## config.mk

```make
export PLATFORM = asap7
export DESIGN_NAME = axi_stream_merge3
export DESIGN_NICKNAME = d
export VERILOG_FILES = /design/src/rtl/axi_stream_merge3.sv
export SDC_FILE = /design/constraint.sdc
export NUM_CORES = 1
export LEC_CHECK = 0
export BUFFER_PORTS_ARGS = -buffer_cell BUFx2_ASAP7_75t_R
export CAP_MARGIN = 30
export CORE_MARGIN = 0.5
export CORE_UTILIZATION = 40
export CORNER = TC
export DETAILED_ROUTE_END_ITERATION = 12
export GPL_TIMING_DRIVEN = 0
export PLACE_DENSITY = 0.7
export SLEW_MARGIN = 10
export SYNTH_ARGS = -nofsm -noshare
export SYNTH_HDL_FRONTEND = slang
export SYNTH_SLANG_ARGS = --single-unit
```

## constraint.sdc

```tcl
# times in ps, capacitances in fF
create_clock -name clk -period 385 [get_ports clk]
set_input_delay 38.5 -clock clk [delete_from_list [all_inputs] [get_ports clk]]
set_output_delay 38.5 -clock clk [all_outputs]
set_load 2 [all_outputs]
```

## src/rtl/axi_stream_merge3.sv

```systemverilog
// axi_stream_merge3: three-input AXI-Stream merger with one small FIFO per
// input, a round-robin arbiter, and a registered, tagged output stage.
// Each output beat is {port_id[1:0], payload}.
//
// Handshake semantics: on every port, a beat transfers on a rising clk edge
// where tvalid && tready are both high. A source holds tvalid/tdata stable
// until the transfer happens. sN_tready depends only on registered FIFO
// occupancy. m_tvalid/m_tdata are registers and do not change while they are
// stalled by m_tready low.
module axi_stream_merge3 #(
    parameter int DATA_W     = 22,
    parameter int FIFO_DEPTH = 4
) (
    input  logic                          clk,
    input  logic                          rst,
    input  logic                          s0_tvalid,
    input  logic [DATA_W-1:0]             s0_tdata,
    output logic                          s0_tready,
    input  logic                          s1_tvalid,
    input  logic [DATA_W-1:0]             s1_tdata,
    output logic                          s1_tready,
    input  logic                          s2_tvalid,
    input  logic [DATA_W-1:0]             s2_tdata,
    output logic                          s2_tready,
    output logic                          m_tvalid,
    output logic [DATA_W+1:0]             m_tdata,
    input  logic                          m_tready,
    output logic [$clog2(FIFO_DEPTH):0]   fill0,
    output logic [$clog2(FIFO_DEPTH):0]   fill1,
    output logic [$clog2(FIFO_DEPTH):0]   fill2
);

    localparam int PW = $clog2(FIFO_DEPTH);
    localparam int CW = PW + 1;
    localparam logic [CW-1:0] FULL = CW'(FIFO_DEPTH);

    // Per-port views of the inputs so the FIFO logic can be written once.
    logic [2:0]        in_valid;
    logic [DATA_W-1:0] in_data [3];

    // FIFO storage and bookkeeping. Pointers wrap naturally because the
    // depth is a power of two.
    logic [DATA_W-1:0] mem [3][FIFO_DEPTH];
    logic [PW-1:0]     wr_ptr [3];
    logic [PW-1:0]     rd_ptr [3];
    logic [CW-1:0]     fill [3];

    logic [2:0] not_full;
    logic [2:0] not_empty;
    logic [2:0] push;
    logic [2:0] pop;

    // Arbiter state and decisions.
    logic [1:0]        last_grant;
    logic [1:0]        grant_port;
    logic              grant_valid;
    logic              out_free;
    logic [DATA_W-1:0] head_data;

    assign in_valid   = {s2_tvalid, s1_tvalid, s0_tvalid};
    assign in_data[0] = s0_tdata;
    assign in_data[1] = s1_tdata;
    assign in_data[2] = s2_tdata;

    assign s0_tready = not_full[0];
    assign s1_tready = not_full[1];
    assign s2_tready = not_full[2];
    assign fill0     = fill[0];
    assign fill1     = fill[1];
    assign fill2     = fill[2];

    // FIFO status from registered occupancy; a full FIFO refuses writes
    // even if it is popped in the same cycle.
    always_comb begin
        not_full  = '0;
        not_empty = '0;
        push      = '0;
        for (int i = 0; i < 3; i++) begin
            not_full[i]  = (fill[i] != FULL);
            not_empty[i] = (fill[i] != '0);
            push[i]      = in_valid[i] && not_full[i];
        end
    end

    // Round-robin pick: scan starting one past the last granted port, pop
    // only when the output register can take the beat.
    always_comb begin
        out_free    = !m_tvalid || m_tready;
        grant_valid = |not_empty;
        grant_port  = 2'd0;
        case (last_grant)
            2'd0: begin
                if (not_empty[1])      grant_port = 2'd1;
                else if (not_empty[2]) grant_port = 2'd2;
                else                   grant_port = 2'd0;
            end
            2'd1: begin
                if (not_empty[2])      grant_port = 2'd2;
                else if (not_empty[0]) grant_port = 2'd0;
                else                   grant_port = 2'd1;
            end
            default: begin
                if (not_empty[0])      grant_port = 2'd0;
                else if (not_empty[1]) grant_port = 2'd1;
                else                   grant_port = 2'd2;
            end
        endcase
        pop = (out_free && grant_valid) ? (3'b001 << grant_port) : 3'b000;
        case (grant_port)
            2'd1:    head_data = mem[1][rd_ptr[1]];
            2'd2:    head_data = mem[2][rd_ptr[2]];
            default: head_data = mem[0][rd_ptr[0]];
        endcase
    end

    // FIFO storage writes; contents need no reset since occupancy gates reads.
    always_ff @(posedge clk) begin
        for (int i = 0; i < 3; i++) begin
            if (push[i]) begin
                mem[i][wr_ptr[i]] <= in_data[i];
            end
        end
    end

    // FIFO pointers and occupancy; push+pop together leaves occupancy unchanged.
    always_ff @(posedge clk) begin
        if (rst) begin
            for (int i = 0; i < 3; i++) begin
                wr_ptr[i] <= '0;
                rd_ptr[i] <= '0;
                fill[i]   <= '0;
            end
        end else begin
            for (int i = 0; i < 3; i++) begin
                if (push[i]) wr_ptr[i] <= wr_ptr[i] + PW'(1);
                if (pop[i])  rd_ptr[i] <= rd_ptr[i] + PW'(1);
                case ({push[i], pop[i]})
                    2'b10:   fill[i] <= fill[i] + CW'(1);
                    2'b01:   fill[i] <= fill[i] - CW'(1);
                    default: fill[i] <= fill[i];
                endcase
            end
        end
    end

    // Output register and grant history; held while stalled, emptied when
    // free with nothing to send.
    always_ff @(posedge clk) begin
        if (rst) begin
            m_tvalid   <= 1'b0;
            m_tdata    <= '0;
            last_grant <= 2'd2;
        end else if (out_free) begin
            if (grant_valid) begin
                m_tvalid   <= 1'b1;
                m_tdata    <= {grant_port, head_data};
                last_grant <= grant_port;
            end else begin
                m_tvalid   <= 1'b0;
            end
        end
    end

endmodule

```

==> metrics.cfg, run 1 <==
[timing]
slew_viol_final = 0
hold_viol = 0
timing.hold.ws_ps = 6.31
period_minus_slack_ps = 331
fin_crit_sh = 0.859
fin_skew_ps = 9.86
worst_slew_pin_slew_ps = 74.4
rsz0062_at_grt = no
fin_tns_setup_ps = 0
slew_headroom = 0.767
setup_viol = 0
fmax_mhz = 3020

[synthesis]
yosys_warnings = 2
synth-seq-cells = 311
ys_types = 42
synthCells = 1649
synth_area_per_cell_um2 = 0.127
seq_area_frac_synth = 0.434
syn_area_um2 = 209
synthesis.nets = 1721

[layout]
diodes = 0
drive_gt1_frac = 0.351
nets = 1987
syn_to_final_growth_pct = 14.5
final_common_cell = BUFx2
design_area_um2 = 239
layout_common_cells = 322 x BUFx2, 311 x DFFHQNx1, 274 x AO21x1
instances_no_fill = 2094

[route]
wirelength_um = 4850
wl_m4_um = 468
firstDrtPassIters = 4
wl_m3_um = 2330
avgViaCountPerCell = 7.21
via_count = 15105
postRouteAntennaNets = 0
routedWlPerCell_um = 2.31
drc = 0
m2Wirelength_um = 1920
drt_iter0_markers = 330
top_layer = M5

[power_and_ir_drop]
p_switching_mw = 1.75
peakVddDrop_uv = 5270
p_leak_nw = 202
p_total_mw = 5.17
p_sw_frac = 0.339
p_per_area_nw_per_um2 = 21600
p_seq_frac = 0.403
internal_power_mw = 3.42
clkPwrFrac = 0.141
p_comb_frac = 0.456

[global_routing]
track_usage = 0.102
grt_max_degree = 24
grt_overflow = 0
grt_pass1_wl_um = 7330
grt_pass1_vias = 13662

[clock_tree]
clock_sinks = 311
cts_inserted_buffers = 19
cts_resized = 0
tritoncts = done
ctsHoldBuffers = 137
htreeDepth = 1
cts_setup_buffers = 0
clkTransAtPathRegs_ps = 18
cts_buffer_depth = 3
cts_root_buf = BUFx8
clkLatencyLatePin_ps = 92

[placement]
place_area_um2 = 222
dp_hpwl_um = 3520
placed_cells = 1925
routabilityCongestion = 0.576
numPortBuffers = 108

[floorplanning]
dieArea_um2 = 569
fp.dieH_um = 23.9
start_util = 0.404
row_count = 84
io_pins = 109
coreArea_um2 = 517
die_w_um = 23.9

[critical_path]
critPathMaxFanout = 10
r2r_cells = 7
cp.arrival_ps = 410
cp.required_ps = 465
crit_path_end_kind = flip-flop
cp-start-kind = flip-flop
critical_path_class = reg -> reg

[worst_hold_path]
whs_path_depth = 4
min_path_type = in -> reg

[outcome]
outcome = completed

[run]
cap_violations = 0

[synth_stat cells, drive strengths merged]
cell / count / area share
DFFHQN: 311 / 0.43
AO21: 274 / 0.11
NOR2: 271 / 0.11
INV: 181 / 0.038
OA211: 152 / 0.085
NAND2: 137 / 0.058
BUF: 126 / 0.054
OA21: 71 / 0.035
OR4: 22 / 0.011
AND3: 19 / 0.0086
AND2: 17 / 0.0071
OR3: 13 / 0.0056
XNOR2: 10 / 0.0077
OAI21: 7 / 0.0039
OR2: 7 / 0.0029
AOI21: 6 / 0.0033
AND4: 5 / 0.0027
NAND3: 4 / 0.0043
AO22: 3 / 0.0020
AO32: 2 / 0.0011
AOI211: 2 / 0.0017
NOR3: 2 / 0.0015
XOR2: 2 / 0.0015
AND5: 1 / 0.00056
AO211: 1 / 0.0011
AO31: 1 / 0.0011
OA22: 1 / 0.00070
OAI22: 1 / 0.00070
[through the flow]
stage | util | setup slack, ps
floorplan | - | 92.2
global placement | 0.429 | 69.6
detailed placement | 0.429 | 68.7
CTS | 0.463 | 55.8
global route | 0.463 | 46.9
finish | 0.463 | 54.4
[worst max-delay path, stage by stage, from the launching register on]
cell	delay, ps
DFFHQNx1	76
NAND3x2	38
AO211x2	41
NAND2x2	18
BUFx2	38
OA21x2	29
OR4x1	38
OA211x2	36
[registers in the layout (all words and copies together), names as in the netlist]
name        flops
last_grant      1
wr_ptr          6
m_tvalid        1
rd_ptr          6
fill            9
m_tdata        24
mem           264
[routing by layer]
layer,GRT usage,vias to the layer above
M1,-,5960
M2,0.248,8205
M3,0.208,820
M4,0.0204,120
M5,0.0200,0
M6,0,0
M7,0,-
[final timing paths]
kind                            start                       end  slack, ps
max reg2reg  fill[1][2]$_SDFFCE_PN0P_  m_tdata[13]$_SDFFE_PP0P_         54
max          fill[1][2]$_SDFFCE_PN0P_  m_tdata[13]$_SDFFE_PP0P_         54
min reg2reg       mem[0][0]$_DFFE_PP_       mem[0][0]$_DFFE_PP_         71
min                       s0_tdata[9]      mem[0][31]$_DFFE_PP_          6
[power by group through the flow]
| stage | clock network, mW | logic (mW) | registers [mW] |
|---|---|---|---|
| floorplan | 0 | 1.98 | 2.09 |
| global placement | 0 | 2.30 | 2.11 |
| detailed placement | 0 | 2.32 | 2.12 |
| CTS | 0.732 | 2.35 | 2.09 |
| global route | 0.760 | 2.47 | 2.11 |
| finish | 0.728 | 2.36 | 2.09 |
[logic make-up after synthesis]
| kind of cell | synth area share |
|---|---|
| compound gates | 0.250 |
| xor+xnor | 0.00928 |
| buf+inv | 0.0915 |
| flops | 0.434 |
| simple gates | 0.215 |
[area by class of cell]
cell class | instances | area, um2
multi-input combinational | 1031 | 99.1
fill | 2571 | 278
clock inverter | 6 | 0.598
inverter | 181 | 7.92
clock buffer | 26 | 6.88
timing repair buffer | 245 | 17.9
sequential | 311 | 90.7
tap | 168 | 4.90
buffer | 126 | 11.2
Power figures use the tool's default switching activity.
==> run 2, diff against run 1 <==
==> constraint.sdc (replaced) <==
# times in ps, capacitances in fF
create_clock -name clk -period 330 [get_ports clk]
set_input_delay 33 -clock clk [delete_from_list [all_inputs] [get_ports clk]]
set_output_delay 33 -clock clk [all_outputs]
set_load 2 [all_outputs]
==> run 2 against run 1 <==
  * Sequential share of layout area fell by 0.59 points
  * Clock power rose by 17%
  * Core utilization rose by 0.74 points
  * Sequential cell count did not move
  * Worst hold slack got worse by 3.7 ps
  * Maximum frequency rose by 2.3%
  * Non-clock buffer count rose by 51
  * Highest routed layer unchanged
  * Critical endpoint is now mem[0][212]$_DFFE_PP_
  * Clock-buffer cell count did not move
  * Critical path type unchanged
  * Global-route usage rose by 0.079 points
  * Critical path depth rose by 2
==> metrics.cfg, run 2 (synthesis results as in run 1) <==
[floorplanning]
row_count = 84  ; unchanged
dieArea_um2 = 569  ; unchanged
fp.dieH_um = 23.9  ; unchanged
io_pins = 109  ; unchanged
start_util = 0.404  ; unchanged
coreArea_um2 = 517  ; unchanged
die_w_um = 23.9  ; unchanged

[layout]
fillers = 2590  ; +0.74%
final_common_cell = BUFx2
nets = 2038  ; +2.6%
syn_to_final_growth_pct = 16.3
layout_common_cells = 372 x BUFx2, 309 x DFFHQNx1, 274 x AO21x1
drive_gt1_frac = 0.369  ; +0.0178
diodes = 0  ; unchanged
largest_reg_flops = 264  ; unchanged

[clock_tree]
clock_sinks = 311  ; unchanged
clkTransAtPathRegs_ps = 17  ; about the same
htreeDepth = 1  ; unchanged
tritoncts = done
cts_buffer_depth = 3  ; unchanged
clkLatencyLatePin_ps = 91  ; about the same
cts_root_buf = BUFx8
cts_inserted_buffers = 19  ; unchanged

[placement]
routabilityCongestion = 0.576  ; unchanged
pre_cts_ws_ps = 13.7  ; -55.0 ps
numPortBuffers = 108  ; unchanged
dp_hpwl_um = 3520  ; unchanged

[route]
postRouteAntennaNets = 0  ; unchanged
wirelength_um = 4880  ; +0.76%
drt_iter0_markers = 354  ; +7.3%
firstDrtPassIters = 4  ; unchanged
drc = 0  ; unchanged
wl_m3_um = 2370  ; +1.7%
avgViaCountPerCell = 7.12  ; -1.3%
routedWlPerCell_um = 2.28  ; -1.6%
m2Wirelength_um = 1910  ; -0.94%
wl_m4_um = 487  ; +4.1%
via_count = 15277  ; +1.1%

[critical_path]
critical_path_class = reg -> reg
critPathMaxFanout = 10  ; unchanged
cp.required_ps = 411  ; -53 ps
cp.arrival_ps = 405  ; -6 ps
cp-start-kind = flip-flop
crit_path_end_kind = flip-flop

[timing]
timing.hold.ws_ps = 2.61  ; -3.71 ps
hold_viol = 0  ; unchanged
fin_skew_ps = 9.20  ; -0.659 ps
slew_viol_final = 0  ; unchanged
setup_ws_ps = 6.69  ; -47.7 ps
fmax_mhz = 3090  ; +2.3%
slew_headroom = 0.771  ; +0.00350
worst_slew_pin_slew_ps = 73.3  ; -1.12 ps
fin_crit_sh = 0.980  ; +0.121
period_minus_slack_ps = 323  ; -7.33 ps
rsz0062_at_grt = no
fin_tns_setup_ps = 0  ; unchanged
setup_viol = 0  ; unchanged

[global_routing]
track_usage = 0.103  ; +0.000791
grt_pass1_wl_um = 7400  ; +0.91%
grt_overflow = 0  ; unchanged
grt_max_degree = 24  ; unchanged
grt_pass1_vias = 13923  ; +1.9%

[outcome]
outcome = completed

[power_and_ir_drop]
p_leak_nw = 206  ; +1.9%
peakVddDrop_uv = 6140  ; +16%
p_per_area_nw_per_um2 = 25000  ; +16%

[worst_hold_path]
min_path_type = in -> reg

[run]
cap_violations = 0  ; unchanged

run 2: cell count changes in the layout (fill, tap and decap cells not counted), sizes merged:
cell and change:
BUF +51
run 2: cell type report:
class / count / area [um2] / area share
repair buffers: 296 / 21.6 / 0.0889
multi-input cells: 1031 / 99.1 / 0.408
well taps: 168 / 4.90 / 0.0202
clock inverters: 6 / 0.598 / 0.00246
clock buffers: 26 / 6.88 / 0.0283
plain buffers: 126 / 11.3 / 0.0464
flip-flops and latches: 311 / 90.7 / 0.373
inverters: 181 / 7.92 / 0.0326
run 2: metrics by stage:
step / cells / utilization / cell area, um2 / total power, mW
6_report: 2145 / 0.470 / 243 / 6.09
5_1_grt: 2145 / 0.470 / 243 / 6.28
4_1_cts: 2138 / 0.469 / 242 / 6.08
3_5_place_dp: 1925 / 0.429 / 222 / 5.18
3_3_place_gp: 1925 / 0.429 / 222 / 5.15
2_1_floorplan: 1649 / - / 209 / 4.76
run 2: routing by layer:
| metal | share of wire | up-vias | GRT usage |
|---|---|---|---|
| M3 | 0.48 | 832 | 0.212 |
| M1 | - | 6062 | - |
| M4 | 0.10 | 115 | 0.0202 |
| M6 | 0 | 0 | 0 |
| M7 | 0 | - | 0 |
| M2 | 0.39 | 8268 | 0.249 |
| M5 | 0.026 | 0 | 0.0199 |
run 2: worst max-delay path: stages (launching register included):
cell      delay [ps]
DFFHQNx2          74
NAND2x1           30
OA21x2            27
BUFx3             26
AND3x1            28
BUFx3             28
BUFx3             38
NOR2x1            16
AO21x1            24
BUFx2             19
run 2: final timing paths:
check,start,end,slack (ps),cells past startpoint
hold / removal,s0_tdata[12],mem[0][78]$_DFFE_PP_,3,4
setup reg to reg,fill[2][0]$_DFFE_PP_,mem[0][212]$_DFFE_PP_,7,9
hold reg to reg,mem[0][178]$_DFFE_PP_,mem[0][178]$_DFFE_PP_,72,2
setup / recovery,fill[2][0]$_DFFE_PP_,mem[0][212]$_DFFE_PP_,7,9
run 2: what timing repair did:
item                                    in CTS  in global routing
endpoints found under the setup margin       0                 25
gates resized for setup                      0                  5
endpoints found under the hold margin      273                 12
hold buffers                               181                  6
setup buffers                                0                  1
run 2: where the power goes:
group          internal, mW  switching [mW]  total, mW
clock                 0.447           0.403      0.850
combinational          1.52            1.28       2.80
sequential             2.06           0.379       2.44
total                  4.03            2.06       6.09
==> run 3, diff against run 2 <==
--- a/config.mk
+++ b/config.mk
@@ -12,6 +12,7 @@
 export CORNER = TC
 export DETAILED_ROUTE_END_ITERATION = 12
 export GPL_TIMING_DRIVEN = 0
+export MAX_ROUTING_LAYER = M5
 export PLACE_DENSITY = 0.7
 export SLEW_MARGIN = 10
 export SYNTH_ARGS = -nofsm -noshare
==> run 3 against run 2 <==
  * Critical path depth is the same
  * Die area is the same
  * Core utilization is the same
  * Cell count is the same
  * Clock skew grew 0.52 ps
  * Cell area is the same
  * First-iteration DRC count shrank 12%
  * Clock-buffer cell count is the same
  * Clock power is essentially flat
  * Register-to-register slack lost 2 ps
  * Critical endpoint unchanged
  * Highest routed layer unchanged
==> metrics.cfg, run 3 (synthesis results as in run 1) <==
[critical_path]
critPathMaxFanout = 10  ; unchanged
critical_path_class = reg -> reg
cp.required_ps = 411  ; about the same
crit_path_end_kind = flip-flop
cp-start-kind = flip-flop
cp.arrival_ps = 407  ; +2 ps

[placement]
dp_hpwl_um = 3520  ; unchanged
routabilityCongestion = 0.620  ; +7.8%
place_area_um2 = 222  ; unchanged
numPortBuffers = 108  ; unchanged

[outcome]
outcome = completed

[timing]
fmax_mhz = 3070  ; -0.70%
worst_slew_pin_slew_ps = 75.8  ; +2.49 ps
timing.hold.ws_ps = 2.66  ; +0.0538 ps
fin_skew_ps = 9.72  ; +0.523 ps
rsz0062_at_grt = no
period_minus_slack_ps = 326  ; +2.28 ps
slew_headroom = 0.763  ; -0.00779
hold_viol = 0  ; unchanged
fin_crit_sh = 0.987  ; +0.00690
slew_viol_final = 0  ; unchanged
setup_viol = 0  ; unchanged
fin_tns_setup_ps = 0  ; unchanged

[layout]
design_area_um2 = 243  ; unchanged
diodes = 0  ; unchanged
largest_reg_flops = 264  ; unchanged
drive_gt1_frac = 0.369  ; unchanged
layout_common_cells = 372 x BUFx2, 309 x DFFHQNx1, 274 x AO21x1
post-route-util = 0.470  ; unchanged
syn_to_final_growth_pct = 16.3  ; unchanged
nets = 2038  ; unchanged
final_common_cell = BUFx2

[clock_tree]
htreeDepth = 1  ; unchanged
clock_sinks = 311  ; unchanged
cts_buffer_depth = 3  ; unchanged
clkLatencyLatePin_ps = 91  ; about the same
cts_inserted_buffers = 19  ; unchanged
tritoncts = done
cts_root_buf = BUFx8
clkTransAtPathRegs_ps = 17  ; about the same

[route]
drt_iter0_markers = 313  ; -12%
postRouteAntennaNets = 0  ; unchanged
via_count = 15222  ; -0.36%
routedWlPerCell_um = 2.27  ; -0.10%
firstDrtPassIters = 4  ; unchanged
drc = 0  ; unchanged
wirelength_um = 4880  ; -0.10%
avgViaCountPerCell = 7.10  ; -0.36%

[floorplanning]
dieArea_um2 = 569  ; unchanged
fp.dieH_um = 23.9  ; unchanged
row_count = 84  ; unchanged
die_w_um = 23.9  ; unchanged
io_pins = 109  ; unchanged
start_util = 0.404  ; unchanged
coreArea_um2 = 517  ; unchanged

[global_routing]
grt_pass1_vias = 13868  ; -0.40%
grt_max_degree = 24  ; unchanged
grt_pass1_wl_um = 7400  ; about the same
track_usage = 0.134  ; +0.0310
grt_overflow = 0  ; unchanged

[run]
cap_violations = 0  ; unchanged

[power_and_ir_drop]
peakVddDrop_uv = 6170  ; +0.35%
p_leak_nw = 206  ; unchanged
p_per_area_nw_per_um2 = 25000  ; about the same

[worst_hold_path]
min_path_type = in -> reg

[run 3: cell counts in the layout (fill, tap and decap cells not counted)]
Identical to the previous run, type by type.
[run 3: worst paths after layout]
kind / start / endpoint / slack, ps / depth (start not counted)
min: s1_tdata[19] / mem[0][129]$_DFFE_PP_ / 3 / 4
max: fill[2][0]$_DFFE_PP_ / mem[0][212]$_DFFE_PP_ / 4 / 9
max reg2reg: fill[2][0]$_DFFE_PP_ / mem[0][212]$_DFFE_PP_ / 4 / 9
min reg2reg: mem[0][45]$_DFFE_PP_ / mem[0][45]$_DFFE_PP_ / 72 / 2
[run 3: what timing repair did]
action,4_1_cts,5_1_grt
resized for setup,0,5
endpoints found under the hold margin,273,12
setup buffers,0,1
endpoints found under the setup margin,0,25
hold buffers,181,6
[run 3: final cells by class]
cell class,instances,area (um2)
fill,2590,274
sequential,311,90.7
timing repair buffer,296,21.6
inverter,181,7.92
multi-input combinational,1031,99.1
buffer,126,11.3
clock inverter,6,0.598
tap,168,4.90
clock buffer,26,6.88
[run 3: where the power goes]
part / switching (mW) / internal [mW] / leakage, nW
clock network: 0.402 / 0.447 / 11.4
logic: 1.28 / 1.52 / 124
registers: 0.380 / 2.06 / 71.3
[run 3: per-stage QoR]
| stage | worst slack [ps] | power (mW) | std cells |
|---|---|---|---|
| after floorplan | 37.2 | 4.76 | 1649 |
| after global placement | 14.6 | 5.15 | 1925 |
| after detailed placement | 13.6 | 5.18 | 1925 |
| after CTS | 0.691 | 6.08 | 2138 |
| after global routing | 0.673 | 6.28 | 2145 |
| final | 4.42 | 6.09 | 2145 |
[run 3: metal layers]
| metal | up-vias | global-route usage | wire length (um) |
|---|---|---|---|
| M7 | - | - | 0 |
| M6 | 0 | - | 0 |
| M5 | 0 | 0.0195 | 122 |
| M4 | 111 | 0.0160 | 440 |
| M3 | 788 | 0.212 | 2370 |
| M2 | 8262 | 0.254 | 1950 |
| M1 | 6061 | - | - |
[run 3: critical path, stage by stage, from the launching register on]
cell	delay (ps)
DFFHQNx2	74
NAND2x1	30
OA21x2	27
BUFx3	26
AND3x1	28
BUFx3	29
BUFx3	38
NOR2x1	16
AO21x1	24
BUFx2	19
